$ cat src/rtl/uart_rx_pkg.sv
// Shared types and constants for the 8N1 UART receiver and its baud tick generator.
// Optional even-parity support is enabled by defining UART_RX_PARITY_EN.
package uart_rx_pkg;

    localparam int unsigned DATA_W = 8;
    localparam int unsigned CNT_W  = 4;
    localparam int unsigned BIT_W  = 3;

    typedef enum logic [2:0] {
        IDLE      = 3'd0,
        START     = 3'd1,
        DATA      = 3'd2,
        PARITY    = 3'd3,
        STOP      = 3'd4,
        WAIT_IDLE = 3'd5
    } state_e;

    // Accumulator increment giving a carry at baud*ovs Hz; same formula the TX uses with ovs=1.
    function automatic longint unsigned baud_gen_inc(input longint unsigned clk_freq,
                                                     input longint unsigned baud,
                                                     input longint unsigned ovs,
                                                     input longint unsigned acc_w);
        return (((baud * ovs) << (acc_w - 64'd4)) + (clk_freq >> 5)) / (clk_freq >> 4);
    endfunction

endpackage

$ cat src/rtl/uart_rx_if.sv
// Receive-side holding register handshake between uart_rx (master) and its consumer (slave).
// parity_err exists only when UART_RX_PARITY_EN is defined.
interface uart_rx_if;
    import uart_rx_pkg::*;

    logic [DATA_W-1:0] rx_data;
    logic              rx_valid;
    logic              rx_ready;
    logic              frame_err;
    logic              overrun;
`ifdef UART_RX_PARITY_EN
    logic              parity_err;
`endif

    modport master (
`ifdef UART_RX_PARITY_EN
        output parity_err,
`endif
        output rx_data, rx_valid, frame_err, overrun,
        input  rx_ready
    );

    modport slave (
`ifdef UART_RX_PARITY_EN
        input  parity_err,
`endif
        input  rx_data, rx_valid, frame_err, overrun,
        output rx_ready
    );

endinterface

$ cat src/rtl/uart_baud_tick.sv
// Fractional accumulator producing a one-clock tick at BAUD*OVERSAMPLE Hz.
// Shared with the transmitter (OVERSAMPLE=1); the receiver uses 16.
module uart_baud_tick
    import uart_rx_pkg::*;
#(
    parameter int unsigned CLK_FREQ   = 50000000,
    parameter int unsigned BAUD       = 9600,
    parameter int unsigned OVERSAMPLE = 16,
    parameter int unsigned ACC_WIDTH  = 16
) (
    input  logic clk,
    input  logic reset_n,
    output logic tick
);

    localparam longint unsigned INC_L = baud_gen_inc(64'(CLK_FREQ), 64'(BAUD),
                                                     64'(OVERSAMPLE), 64'(ACC_WIDTH));
    localparam logic [ACC_WIDTH:0] BAUD_GEN_INC = (ACC_WIDTH+1)'(INC_L);

    logic [ACC_WIDTH:0] acc_q, acc_d;

    // Carry out of the previous add is dropped here and exposed as the tick.
    always_comb begin
        acc_d = {1'b0, acc_q[ACC_WIDTH-1:0]} + BAUD_GEN_INC;
    end

    always_ff @(posedge clk or negedge reset_n) begin
        if (!reset_n) acc_q <= '0;
        else          acc_q <= acc_d;
    end

    assign tick = acc_q[ACC_WIDTH];

endmodule

$ cat src/rtl/uart_rx.sv
// 8N1 UART receiver: 16x oversampling, LSB-first, valid/ready holding register,
// framing-error and overrun pulses. Define UART_RX_PARITY_EN for an even parity bit.
module uart_rx
    import uart_rx_pkg::*;
#(
    parameter int unsigned CLK_FREQ           = 50000000,
    parameter int unsigned BAUD               = 9600,
    parameter int unsigned BAUD_GEN_ACC_WIDTH = 16
) (
    input  logic       clk,
    input  logic       reset_n,
    input  logic       rx,
    uart_rx_if.master  bus
);

    logic              tick;
    logic              rx_s;
    logic              deliver_c;
    logic [1:0]        sync_q, sync_d;
    state_e            state_q, state_d;
    logic [CNT_W-1:0]  cnt_q, cnt_d;
    logic [BIT_W-1:0]  bit_q, bit_d;
    logic [DATA_W-1:0] shift_q, shift_d;
    logic [DATA_W-1:0] data_q, data_d;
    logic              valid_q, valid_d;
    logic              ferr_q, ferr_d;
    logic              ovr_q, ovr_d;
    logic              par_bad_q, par_bad_d;
`ifdef UART_RX_PARITY_EN
    logic              perr_q, perr_d;
`endif

    uart_baud_tick #(
        .CLK_FREQ   (CLK_FREQ),
        .BAUD       (BAUD),
        .OVERSAMPLE (16),
        .ACC_WIDTH  (BAUD_GEN_ACC_WIDTH)
    ) u_tick (
        .clk     (clk),
        .reset_n (reset_n),
        .tick    (tick)
    );

    assign rx_s = sync_q[1];

    always_comb begin
        sync_d    = {sync_q[0], rx};
        state_d   = state_q;
        cnt_d     = cnt_q;
        bit_d     = bit_q;
        shift_d   = shift_q;
        data_d    = data_q;
        valid_d   = valid_q;
        ferr_d    = 1'b0;
        ovr_d     = 1'b0;
        par_bad_d = par_bad_q;
        deliver_c = 1'b0;
`ifdef UART_RX_PARITY_EN
        perr_d    = 1'b0;
`endif

        case (state_q)
            IDLE: begin
                par_bad_d = 1'b0;
                if (!rx_s) begin
                    state_d = START;
                    cnt_d   = '0;
                end
            end
            // Mid start bit re-check rejects glitches shorter than half a bit.
            START: begin
                if (tick) begin
                    if (cnt_q == CNT_W'(7)) begin
                        if (rx_s) begin
                            state_d = IDLE;
                        end else begin
                            state_d = DATA;
                            cnt_d   = '0;
                            bit_d   = '0;
                        end
                    end else begin
                        cnt_d = cnt_q + CNT_W'(1);
                    end
                end
            end
            DATA: begin
                if (tick) begin
                    cnt_d = cnt_q + CNT_W'(1);
                    if (cnt_q == CNT_W'(15)) begin
                        shift_d = {rx_s, shift_q[DATA_W-1:1]};
                        bit_d   = bit_q + BIT_W'(1);
                        if (bit_q == BIT_W'(DATA_W-1)) begin
`ifdef UART_RX_PARITY_EN
                            state_d = PARITY;
`else
                            state_d = STOP;
`endif
                        end
                    end
                end
            end
`ifdef UART_RX_PARITY_EN
            PARITY: begin
                if (tick) begin
                    cnt_d = cnt_q + CNT_W'(1);
                    if (cnt_q == CNT_W'(15)) begin
                        par_bad_d = ^{shift_q, rx_s};
                        perr_d    = ^{shift_q, rx_s};
                        state_d   = STOP;
                    end
                end
            end
`endif
            STOP: begin
                if (tick) begin
                    cnt_d = cnt_q + CNT_W'(1);
                    if (cnt_q == CNT_W'(15)) begin
                        if (rx_s) begin
                            deliver_c = !par_bad_q;
                            state_d   = IDLE;
                        end else begin
                            ferr_d  = 1'b1;
                            state_d = WAIT_IDLE;
                        end
                    end
                end
            end
            // Hold off a break so a held-low line cannot retrigger START.
            WAIT_IDLE: begin
                if (rx_s) state_d = IDLE;
            end
            default: state_d = IDLE;
        endcase

        if (deliver_c) begin
            if (!valid_q || bus.rx_ready) begin
                data_d  = shift_q;
                valid_d = 1'b1;
            end else begin
                ovr_d = 1'b1;
            end
        end else if (valid_q && bus.rx_ready) begin
            valid_d = 1'b0;
        end
    end

    always_ff @(posedge clk or negedge reset_n) begin
        if (!reset_n) begin
            sync_q    <= 2'b11;
            state_q   <= IDLE;
            cnt_q     <= '0;
            bit_q     <= '0;
            shift_q   <= '0;
            data_q    <= '0;
            valid_q   <= 1'b0;
            ferr_q    <= 1'b0;
            ovr_q     <= 1'b0;
            par_bad_q <= 1'b0;
`ifdef UART_RX_PARITY_EN
            perr_q    <= 1'b0;
`endif
        end else begin
            sync_q    <= sync_d;
            state_q   <= state_d;
            cnt_q     <= cnt_d;
            bit_q     <= bit_d;
            shift_q   <= shift_d;
            data_q    <= data_d;
            valid_q   <= valid_d;
            ferr_q    <= ferr_d;
            ovr_q     <= ovr_d;
            par_bad_q <= par_bad_d;
`ifdef UART_RX_PARITY_EN
            perr_q    <= perr_d;
`endif
        end
    end

    assign bus.rx_data   = data_q;
    assign bus.rx_valid  = valid_q;
    assign bus.frame_err = ferr_q;
    assign bus.overrun   = ovr_q;
`ifdef UART_RX_PARITY_EN
    assign bus.parity_err = perr_q;
`endif

endmodule

$ cat src/flat_wrapper.sv
// flat-port wrapper written by rule: the top's interface ports become plain ports
module uart_rx_flat import uart_rx_pkg::*;
#(
    parameter int unsigned CLK_FREQ           = 50000000,
    parameter int unsigned BAUD               = 9600,
    parameter int unsigned BAUD_GEN_ACC_WIDTH = 16
)
  (clk, reset_n, rx, bus_rx_data, bus_rx_valid, bus_frame_err, bus_overrun, bus_rx_ready);
  uart_rx_if bus_i ();
  input  logic clk;
  input  logic reset_n;
  input  logic rx;
  output wire logic [$bits(bus_i.rx_data)-1:0] bus_rx_data;
  output wire logic [$bits(bus_i.rx_valid)-1:0] bus_rx_valid;
  output wire logic [$bits(bus_i.frame_err)-1:0] bus_frame_err;
  output wire logic [$bits(bus_i.overrun)-1:0] bus_overrun;
  input wire logic [$bits(bus_i.rx_ready)-1:0] bus_rx_ready;
  assign bus_rx_data = bus_i.rx_data;
  assign bus_rx_valid = bus_i.rx_valid;
  assign bus_frame_err = bus_i.frame_err;
  assign bus_overrun = bus_i.overrun;
  assign bus_i.rx_ready = bus_rx_ready;
  uart_rx #(.CLK_FREQ(CLK_FREQ), .BAUD(BAUD), .BAUD_GEN_ACC_WIDTH(BAUD_GEN_ACC_WIDTH)) u_core (.clk(clk), .reset_n(reset_n), .rx(rx), .bus(bus_i));
endmodule
$ cat config.mk
export PLATFORM = ihp-sg13g2
export DESIGN_NAME = uart_rx_flat
export DESIGN_NICKNAME = d
export VERILOG_FILES = /design/src/rtl/uart_rx_pkg.sv /design/src/rtl/uart_rx_if.sv /design/src/rtl/uart_baud_tick.sv /design/src/rtl/uart_rx.sv /design/src/flat_wrapper.sv
export SDC_FILE = /design/constraint.sdc
export NUM_CORES = 1
export LEC_CHECK = 0
export BUFFER_PORTS_ARGS = -buffer_cell sg13g2_buf_4
export CORE_UTILIZATION = 55
export CTS_CLUSTER_DIAMETER = 200
export DETAILED_ROUTE_END_ITERATION = 6
export PLACE_DENSITY = 0.84
export SLEW_MARGIN = 0
export SYNTH_ARGS = -nofsm -noshare
export SYNTH_HDL_FRONTEND = slang
export SYNTH_SLANG_ARGS = --single-unit
export TNS_END_PERCENT = 20
$ cat constraint.sdc
create_clock -name clk -period 1.2 [get_ports clk]
set_input_delay 0.18 -clock clk [delete_from_list [all_inputs] [get_ports clk]]
set_output_delay 0.18 -clock clk [all_outputs]
set_load 0.02 [all_outputs]
# After elaboration in Yosys (flattened, before gate mapping)
# Cells that the tools add are included.
# W data, S select, Z words.
# classes
add_sub_neg	3
mul	0
div_mod_pow	0
n_lt_le_gt_ge	0
n_eq_ne	19
shift	0
n_mux	36
bitwise	0
reduce_logical	14
# ops
operator	count
$mux W3	15
$add A16 B8 Y17 const B	1
$mux W4	4
$pmux W3 S5	1
$mux W1	13
$ne A2 B1 Y1 const B	6
$ne A2 B2 Y1 const B	6
$pmux W4 S3	1
$eq A3 B3 Y1 const B	3
$reduce_and A9 Y1	1
$pmux W3 S2	1
$reduce_and A3 Y1	2
$reduce_and A6 Y1	1
$add A4 B1 Y4 const B	1
$eq A4 B3 Y1 const B	1
$eq A4 B4 Y1 const B	1
$reduce_and A2 Y1	2
$reduce_bool A2 Y1	2
$add A3 B1 Y3 const B	1
$eq A3 B1 Y1 const B	1
$eq A3 B2 Y1 const B	1
$logic_not A3 Y1	1
$reduce_bool A3 Y1	1
$mux W2	1
other kinds (4)	4
# totals
reg_bits	48
latchBits	0
ram_bits	0
rom_bits	0
in_bits	4
n_memories	0

# Depth between registers and ports, before layout
# Gate-level depths: netlist (run 1).
# depth
ltp_word	6
ltp_mapped	6
depth_no_buf	5

# Hierarchy
# From an unflattened synthesis (run 1), not the netlist that was laid out.
# unflattened
cells_unflattened	198
area_unflattened_um2	3940.5
# by_module_without_submodules
module	n_inst	cells_per_inst	area_per_inst_um2
uart_rx	1	141	2679.6
uart_baud_tick	1	57	1261.0

# Worst setup path after synthesis (run 1)
# Ideal clock, no wire load.
# synth_path
path_kind	register -> register
from	register u_core.cnt_q[0]
to	register u_core.data_q[0] (netlist: u_core.bus.rx_data[0])
setup_ps	122
arrival_time_ps	971
required_time_ps	1078
path_slack_ps	107
path_stages_with_launch	7
path_buffers	1
period_less_slack_ps	1093
cell_sequence	dfrbpq_1 -> and3_2 -> nand4_1 -> nand3b_1 -> nor2b_2 -> buf_8 -> mux2_1
# synth_between
elab_chain_cells	5
# synth_lines
element	line	text
start: declaration	uart_rx.sv:21	logic [CNT_W-1:0] cnt_q, cnt_d;
start signal: assignment	uart_rx.sv:165	cnt_q <= cnt_d;
$eq A4 B4 Y1	uart_rx.sv:117	if (cnt_q == CNT_W'(15)) begin
$mux W1	uart_rx.sv:117	
$mux W1	uart_rx.sv:115	if (tick) begin
$mux W1	uart_rx.sv:62	case (state_q)
$reduce_and A2 Y1 (no line)	--	
end signal: assignment	uart_rx.sv:168	data_q <= data_d;
end: declaration	uart_rx.sv:24	logic [DATA_W-1:0] data_q, data_d;
# No other way between the ends.
# A chain may end at the register's enable or synchronous reset.

# Worst setup path after layout (run 1)
# layout_path
from	register u_core.cnt_q[2]
to	register u_core.data_q[6] (netlist: u_core.bus.rx_data[6])
# Same word-level chain as after synthesis.

==> results of run 1 <==
-- cells by family (layout without fill, tap and decap cells) --
| kind of cell | Yosys count | count (layout) | share of synthesized area, % |
|---|---|---|---|
| AOI/OAI and AO/OA | 27 | 27 | 6.56 |
| xor gates and xnor gates | 17 | 17 | 6.28 |
| buffers and inverters | 13 | 57 | 2.45 |
| DFF | 48 | 48 | 59.9 |
| muxes | 16 | 16 | 7.39 |
| and+or+nand+nor | 76 | 76 | 17.5 |
-- registers in the layout, summed over array words and instances (netlist names), 2 cells and up --
name                 cells
u_core.shift_q           8
u_core.bus.rx_data       8
u_core.cnt_q             4
u_core.state_q           3
u_core.bit_q             3
u_core.sync_q            2
u_core.u_tick.acc_q     17
-- power groups by stage --
stage	combinational [mW]	clock (mW)	sequential [mW]
5_1_grt	0.0638	0.655	2.13
3_3_place_gp	0.0548	0	2.16
4_1_cts	0.0570	0.597	2.13
3_5_place_dp	0.0568	0	2.16
6_report	0.0567	0.578	2.13
2_1_floorplan	0.0143	0	2.16
-- per-stage QoR --
| stage | std cells | utilization (%) |
|---|---|---|
| floorplan | 197 | - |
| global placement | 229 | 64.0 |
| detailed placement | 229 | 64.0 |
| CTS | 239 | 66.3 |
| global route | 241 | 66.6 |
| finish | 241 | 66.6 |
-- timing repair --
action | in CTS | in global routing
setup buffers | 1 | 2
pin swaps | 0 | 3
resized for setup | 0 | 2
endpoints found under the setup margin | 8 | 12
gates cloned | 0 | 0
-- synth_stat cells (4+ instances only) --
cell type	count	share of area, %
nand3_1	5	1.2
xnor2_1	13	4.8
nor2b_1	8	1.8
xor2_1	4	1.5
mux2_1	16	7.4
o21ai_1	18	4.2
a21oi_1	6	1.4
nor3_1	7	1.6
nand2b_1	8	1.8
nand2_1	13	2.4
nor2_1	16	3.0
dfrbpq_1	48	60
inv_1	9	1.2
nand4_1	4	1.1
nand3b_1	4	1.3
-- worst register-to-register path: cells and delay by family (launching register included) --
kind	cells	stage delay, ns
multiplexers	1	0.16
AND/OR/NAND/NOR	4	0.55
flip-flops	1	0.20
buffers and inverters	1	0.11
-- worst max-delay path by stage --
stage / from / endpoint / slack [ns] / depth (start not counted)
floorplan: u_core.cnt_q[0] / u_core.bus.rx_data[0] / 0.11 / 6
global route: u_core.state_q[1] / u_core.cnt_q[2] / -0.01 / 5
detailed placement: u_core.cnt_q[2] / u_core.bus.rx_data[6] / -0.03 / 5
global placement: u_core.cnt_q[2] / u_core.bus.rx_data[5] / 0.01 / 5
finish: u_core.cnt_q[2] / u_core.bus.rx_data[6] / 0.06 / 6
CTS: u_core.cnt_q[2] / u_core.bus.rx_data[6] / 0.06 / 6
-- routing by layer --
metal | routed length (µm) | global-route usage, % | part of all wire, %
Metal2 | 2860 | 14.1 | 54
Metal5 | 0 | 0 | 0
Metal3 | 2280 | 8.91 | 43
Metal4 | 147 | 0.133 | 2.8
-- cell type report --
type	count	area (µm²)	area share, %
multi-input cells	136	1480	33.4
inverters	9	49.0	1.10
clock buffers	9	131	2.94
flip-flops and latches	48	2350	53.0
repair buffers	39	423	9.52
==> results.sh, run 1 <==
export IMPL_p_clk_share_pct=20.9
export IMPL_ys_types=28
export IMPL_yosysSeqAreaShare_pct=59.9
export IMPL_reg2regPathDepth=6
export IMPL_taps=0
export IMPL_peakVddDrop_mv=4.48
export IMPL_start_kind="register"
export IMPL_cts_tree="built"
export IMPL_critical_path_cell_chain="and3_2 > nand4_1 > nand3b_1 > nor2b_2 > buf_8 > mux2_1"
export IMPL_initial_utilization_pct=58.9
export IMPL_fin_total_pwr_mw=2.77
export IMPL_tns_ns=0
export IMPL_dieHeight_um=120
export IMPL_place_area_um2=4270
export IMPL_whs_path_depth=2
export IMPL_rrSetupSlack_ns=0.06
export IMPL_p_seq_share_pct=77.1
export IMPL_cp_arrival_ns=1.24
export IMPL_comb_power_share_pct=2.0
export IMPL_first_pass_iters=4
export IMPL_worst_slack_ns=0.0606
export IMPL_synth_seq_cells=48
export IMPL_cp_top_family="simple AND/OR/NAND/NOR gates"
export IMPL_setup_viol=0
export IMPL_p_switching_mw=0.343
export IMPL_dr_total_vias=1472
export IMPL_die_area_um2=14300
export IMPL_worstSetupPathType="reg2reg"
export IMPL_synth_cells=197
export IMPL_grt_pass1_wl_um=8980
export IMPL_rsz0062_at_grt="yes"
export IMPL_maxCapViolCount=0
export IMPL_grt_max_degree=9
export IMPL_wl_per_cell_um=22.0
export IMPL_overflow=0
export IMPL_status="complete, no violations"
export IMPL_layout_common_cells="dfrbpq_1 (47), buf_4 (23), buf_1 (20), o21ai_1 (18)"
export IMPL_antenna_found_initial=0
export IMPL_io_buffers=14
export IMPL_final_nets=247
export IMPL_path_max_fanout=8
export IMPL_netlist_area_um2=3930
export IMPL_route_detailed_drc=0
export IMPL_swShare_pct=12.4
export IMPL_path_clk_slew_ns=0.04
export IMPL_hold_start="rx"
export IMPL_avgSynthCellArea_um2=19.9
export IMPL_fp_dieW_um=120
export IMPL_p_per_area_nw_per_um2=623
export IMPL_io_pins=15
export IMPL_period_needed_ns=1.14
export IMPL_grtUsageTotal_pct=5.62
export IMPL_synth_nets=201
export IMPL_n_antenna_cell=0
export IMPL_fin_skew_ns=0.00357
export IMPL_leakage_nw=169
export IMPL_fin_crit_sh_pct=95.0
export IMPL_fmax_mhz=878
export IMPL_min_path_type="in2reg"
export IMPL_crit_path_end_kind="register"
export IMPL_mostFrequentLayoutCell="dfrbpq_1"
export IMPL_tightest_slew_ns=0.280
export IMPL_critPathSlowestCell="dfrbpq_2"
export IMPL_yosysWarnings=1
export IMPL_root_buffer="buf_4"
export IMPL_critPathMaxStageDelay_ns=0.20
export IMPL_ctsHoldBuffers=0
export IMPL_htreeDepth=3
export IMPL_globalplace_congestion=0.464
export IMPL_hpwl_um=4010
export IMPL_drv_fanout=0
export IMPL_worstReg2RegStart="u_core.cnt_q[2]"
export IMPL_wl_um=5290
export IMPL_worst_path_buf_inv=1
export IMPL_whs_ns=0.0747
export IMPL_grt_pass1_vias=1533
export IMPL_area_delta_synth_final_pct=13.0
export IMPL_min_to="u_core.sync_q[0]"
export IMPL_clkLatencyLatePin_ns=0.22
export IMPL_antenna_left=0
export IMPL_drive_gt1_share_pct=14.1
export IMPL_ys_dominant_reg_cell="dfrbpq_1"
export IMPL_cts_buffers=9
export IMPL_cp_required_ns=1.30
export IMPL_drtIter0Drc=111
export IMPL_final_hold_viol_count=0
export IMPL_p_int_mw=2.42
export IMPL_r2r_end="u_core.bus.rx_data[6]"
export IMPL_fp_row_count=21
export IMPL_place_ws_ns=-0.0273
export IMPL_avgViaCountPerCell=6.11
export IMPL_fin_area_um2=4440
export IMPL_slew_headroom_pct=88.8
export IMPL_clock_path_buffers=2
export IMPL_numClockSinks=48
export IMPL_n_fill_cell=302
export IMPL_slew_viol_final=0
export IMPL_core_area_um2=6670
Note: power is estimated with default switching activity, not from simulation.
==> run 2: changes to the inputs <==
--- a/config.mk
+++ b/config.mk
@@ -6,6 +6,7 @@
 export NUM_CORES = 1
 export LEC_CHECK = 0
 export BUFFER_PORTS_ARGS = -buffer_cell sg13g2_buf_4
+export CORE_ASPECT_RATIO = 1.4
 export CORE_UTILIZATION = 55
 export CTS_CLUSTER_DIAMETER = 200
 export DETAILED_ROUTE_END_ITERATION = 6
==> results.sh, run 2 (synthesized netlist as in run 1, its figures left out) <==
export IMPL_fin_skew_ns=0.00664
export IMPL_die_area_um2=14400
export IMPL_fp_row_count=26
export IMPL_worst_slack_ns=0.0890
export IMPL_dr_total_vias=1447
export IMPL_io_buffers=14
export IMPL_drive_gt1_share_pct=14.3
export IMPL_mostFrequentLayoutCell="dfrbpq_1"
export IMPL_core_area_um2=6980
export IMPL_antenna_left=0
export IMPL_numClockSinks=48
export IMPL_worstSetupPathType="reg2reg"
export IMPL_final_nets=244
export IMPL_setup_viol=0
export IMPL_regMostFlops="u_core.u_tick.acc_q"
export IMPL_layout_common_cells="dfrbpq_1 (47), buf_4 (24), o21ai_1 (18), buf_1 (17)"
export IMPL_wl_um=5080
export IMPL_ctsHoldBuffers=0
export IMPL_critical_path_startpoint="u_core.cnt_q[2]"
export IMPL_initial_utilization_pct=56.3
export IMPL_grtUsageTotal_pct=5.55
export IMPL_overflow=0
export IMPL_grt_max_degree=9
export IMPL_cts_tree="built"
export IMPL_cp_required_ns=1.31
export IMPL_rrSetupSlack_ns=0.09
export IMPL_dieHeight_um=135
export IMPL_clock_path_buffers=2
export IMPL_drtIter0Drc=127
export IMPL_taps=0
export IMPL_path_max_fanout=8
export IMPL_crit_end="u_core.bus.rx_data[6]"
export IMPL_whs_ns=0.0663
export IMPL_globalplace_congestion=0.450
export IMPL_clkLatencyLatePin_ns=0.23
export IMPL_htreeDepth=3
export IMPL_fmax_mhz=900
export IMPL_first_pass_iters=4
export IMPL_peakVddDrop_mv=4.13
export IMPL_antenna_found_initial=0
export IMPL_place_ws_ns=-0.0296
export IMPL_start_kind="register"
export IMPL_status="complete, no violations"
export IMPL_root_buffer="buf_4"
export IMPL_wl_per_cell_um=21.3
export IMPL_route_detailed_drc=0
export IMPL_reg2regPathDepth=6
export IMPL_io_pins=15
export IMPL_cp_arrival_ns=1.22
export IMPL_leakage_nw=186
export IMPL_period_needed_ns=1.11
export IMPL_crit_path_end_kind="register"
export IMPL_hpwl_um=3850
export IMPL_grt_pass1_vias=1451
export IMPL_fp_dieW_um=106
export IMPL_cts_buffers=9
export IMPL_min_path_type="in2reg"
export IMPL_tightest_slew_ns=0.280
export IMPL_grt_pass1_wl_um=8500
export IMPL_area_delta_synth_final_pct=12.6
export IMPL_drv_fanout=0
export IMPL_hold_start="rx"
export IMPL_final_hold_viol_count=0
export IMPL_maxCapViolCount=0
export IMPL_slew_viol_final=0
export IMPL_slew_headroom_pct=88.8
export IMPL_largest_reg_flops=17
export IMPL_p_per_area_nw_per_um2=627
export IMPL_worstReg2RegStart="u_core.cnt_q[2]"
export IMPL_fin_crit_sh_pct=92.6
export IMPL_n_antenna_cell=0
export IMPL_avgViaCountPerCell=6.08
export IMPL_r2r_end="u_core.bus.rx_data[6]"
export IMPL_path_clk_slew_ns=0.04
-- run 2: layout make-up --
| cell class | count | area [µm²] |
|---|---|---|
| fill | 343 | 2560 |
| clock buffer | 9 | 131 |
| sequential | 48 | 2350 |
| multi-input combinational | 136 | 1480 |
| inverter | 9 | 49.0 |
| timing repair buffer | 36 | 406 |
-- run 2: per-stage QoR --
step | cell area (µm²) | power [mW] | TNS [ns] | cells | util (%)
after floorplan | 3930 | 2.18 | 0 | 197 | -
after global placement | 4250 | 2.21 | 0 | 227 | 60.9
after detailed placement | 4250 | 2.21 | -0.176 | 227 | 60.9
after CTS | 4410 | 2.79 | 0 | 237 | 63.1
after global routing | 4420 | 2.86 | -0.0423 | 238 | 63.4
final | 4420 | 2.77 | 0 | 238 | 63.4
-- run 2: repair_timing --
| item | in CTS | in global routing |
|---|---|---|
| endpoints found under the setup margin | 8 | 3 |
| setup buffers | 1 | 1 |
| pin swaps | 0 | 1 |
| gates resized for setup | 0 | 2 |
-- run 2: routing by layer --
| layer | global-route usage (%) | wire (µm) | share of wire [%] |
|---|---|---|---|
| Metal5 | 0 | 0 | 0 |
| Metal3 | 7.59 | 1920 | 38 |
| Metal4 | 0.101 | 110 | 2.2 |
| Metal2 | 15.4 | 3050 | 60 |
-- run 2: where the power goes --
group          total (mW)  internal (mW)  switching (mW)
clock network       0.587          0.275           0.311
logic              0.0556         0.0184          0.0372
registers            2.13           2.13         0.00330
-- run 2: worst min-delay path by stage --
stage,depth (start not counted),end,slack [ns]
3_3_place_gp,0,u_core.sync_q[1],0.18
3_5_place_dp,0,u_core.sync_q[1],0.18
2_1_floorplan,0,u_core.sync_q[1],0.18
6_report,2,u_core.sync_q[0],0.07
5_1_grt,2,u_core.sync_q[0],0.04
4_1_cts,2,u_core.sync_q[0],0.06
-- run 2: critical path, stage by stage, from the launching register on --
cell	delay, ns
dfrbpq_2	0.20
and3_2	0.17
nand4_1	0.11
nand3b_1	0.17
nor2b_2	0.09
buf_8	0.10
mux2_1	0.16
==> run 3: changes to the inputs <==
--- a/config.mk
+++ b/config.mk
@@ -7,6 +7,7 @@
 export LEC_CHECK = 0
 export BUFFER_PORTS_ARGS = -buffer_cell sg13g2_buf_4
 export CORE_ASPECT_RATIO = 1.4
+export CORE_MARGIN = 25
 export CORE_UTILIZATION = 55
 export CTS_CLUSTER_DIAMETER = 200
 export DETAILED_ROUTE_END_ITERATION = 6
==> results.sh, run 3 (synthesized netlist as in run 1, its figures left out) <==
export IMPL_p_per_area_nw_per_um2=628
export IMPL_slew_headroom_pct=88.2
export IMPL_fin_crit_sh_pct=93.2
export IMPL_fp_row_count=26
export IMPL_rrSetupSlack_ns=0.08
export IMPL_mostFrequentLayoutCell="dfrbpq_1"
export IMPL_min_path_type="in2reg"
export IMPL_antenna_left=0
export IMPL_cp_arrival_ns=1.23
export IMPL_taps=0
export IMPL_antenna_found_initial=0
export IMPL_grt_pass1_vias=1525
export IMPL_ctsHoldBuffers=0
export IMPL_fin_skew_ns=0.00463
export IMPL_worstSetupPathType="reg2reg"
export IMPL_final_nets=246
export IMPL_regMostFlops="u_core.u_tick.acc_q"
export IMPL_peakVddDrop_mv=5.34
export IMPL_comb_power_share_pct=1.9
export IMPL_initial_utilization_pct=56.6
export IMPL_globalplace_congestion=0.505
export IMPL_fin_util_pct=63.9
export IMPL_n_antenna_cell=0
export IMPL_root_buffer="buf_4"
export IMPL_fp_dieW_um=121
export IMPL_grtUsagemetal2_pct=13.5
export IMPL_metal3_usage_pct=6.53
export IMPL_rsz0062_at_grt="yes"
export IMPL_cp_top_family="simple AND/OR/NAND/NOR gates"
export IMPL_p_switching_mw=0.360
export IMPL_final_hold_viol_count=0
export IMPL_path_max_fanout=8
export IMPL_overflow=0
export IMPL_tns_ns=0
export IMPL_cts_tree="built"
export IMPL_wl_um=5530
export IMPL_cp_required_ns=1.31
export IMPL_p_clk_share_pct=21.4
export IMPL_avgViaCountPerCell=6.18
export IMPL_status="complete, no violations"
export IMPL_hold_start="rx"
export IMPL_top_usage_layer="Metal2"
export IMPL_tightest_slew_ns=0.295
export IMPL_dr_total_vias=1483
export IMPL_maxCapViolCount=0
export IMPL_start_kind="register"
export IMPL_cts_buffers=9
export IMPL_place_ws_ns=0.0462
export IMPL_fin_area_um2=4430
export IMPL_grt_max_degree=9
export IMPL_layout_common_cells="dfrbpq_1 (45), buf_4 (23), buf_1 (20), o21ai_1 (18)"
export IMPL_worst_slack_ns=0.0815
export IMPL_crit_path_end_kind="register"
export IMPL_io_pins=15
export IMPL_slew_viol_final=0
export IMPL_swShare_pct=12.9
export IMPL_drive_gt1_share_pct=14.2
export IMPL_io_buffers=14
export IMPL_metal4_usage_pct=0.0789
export IMPL_largest_reg_flops=17
export IMPL_fmax_mhz=894
export IMPL_grtUsageTotal_pct=4.83
export IMPL_worst_path_buf_inv=1
export IMPL_critical_path_startpoint="u_core.cnt_q[1]"
export IMPL_drv_fanout=0
export IMPL_hpwl_um=4250
export IMPL_path_clk_slew_ns=0.05
export IMPL_p_int_mw=2.42
export IMPL_grt_pass1_wl_um=9510
export IMPL_period_needed_ns=1.12
export IMPL_leakage_nw=183
export IMPL_clkLatencyLatePin_ns=0.22
export IMPL_numClockSinks=48
export IMPL_area_delta_synth_final_pct=12.8
export IMPL_setup_viol=0
export IMPL_first_pass_iters=4
export IMPL_core_area_um2=6930
export IMPL_critical_path_cell_chain="and3_2 > nand4_1 > nand3b_1 > nor2b_2 > buf_8 > mux2_1"
export IMPL_dieHeight_um=150
export IMPL_place_area_um2=4260
export IMPL_p_seq_share_pct=76.7
export IMPL_wl_per_cell_um=23.0
export IMPL_worstReg2RegStart="u_core.cnt_q[1]"
export IMPL_htreeDepth=3
export IMPL_clock_path_buffers=2
export IMPL_fin_cells=240
export IMPL_route_detailed_drc=0
export IMPL_placed_cells=227
export IMPL_critPathSlowestCell="dfrbpq_2"
export IMPL_die_area_um2=18200
export IMPL_critPathMaxStageDelay_ns=0.20
export IMPL_drtIter0Drc=78
==> run 3: per-stage QoR <==
| stage | hold slack [ns] | power (mW) |
|---|---|---|
| floorplan | 0.184 | 2.18 |
| global placement | 0.184 | 2.21 |
| detailed placement | 0.184 | 2.21 |
| CTS | 0.0606 | 2.80 |
| global route | 0.0418 | 2.87 |
| finish | 0.0719 | 2.78 |
==> run 3: routing by layer <==
| metal | vias up | share of wire [%] | routed length (µm) |
|---|---|---|---|
| Metal1 | 800 | - | - |
| Metal2 | 642 | 58 | 3190 |
| Metal3 | 41 | 39 | 2140 |
| Metal4 | 0 | 3.6 | 199 |
| Metal5 | - | 0 | 0 |
==> run 3: timing repair <==
item / in CTS / in global routing
setup buffers: 0 / 4
gates resized for setup: 0 / 3
setup endpoints to repair: 0 / 9
==> run 3: cell type report <==
| type | count | area [µm²] |
|---|---|---|
| flip-flops and latches | 48 | 2360 |
| multi-input cells | 136 | 1480 |
| fillers | 339 | 2500 |
| clock buffers | 9 | 131 |
| inverters | 9 | 49.0 |
| repair buffers | 38 | 414 |
==> run 3: worst paths after layout <==
| check | endpoint | cells past startpoint |
|---|---|---|
| setup / recovery | u_core.bus.rx_data[2] | 6 |
| hold / removal | u_core.sync_q[0] | 2 |
| setup reg to reg | u_core.bus.rx_data[2] | 6 |
| hold reg to reg | u_core.sync_q[1] | 0 |
| max in group asynchronous | u_core.u_tick.acc_q[15] | 2 |
| min in group asynchronous | u_core.u_tick.acc_q[12] | 1 |
==> run 3: power groups by stage <==
stage | Clock (mW) | Combinational [mW] | Sequential [mW]
after global placement | 0 | 0.0518 | 2.16
after global routing | 0.681 | 0.0600 | 2.13
after detailed placement | 0 | 0.0528 | 2.16
after floorplan | 0 | 0.0143 | 2.16
final | 0.595 | 0.0532 | 2.13
after CTS | 0.620 | 0.0534 | 2.13
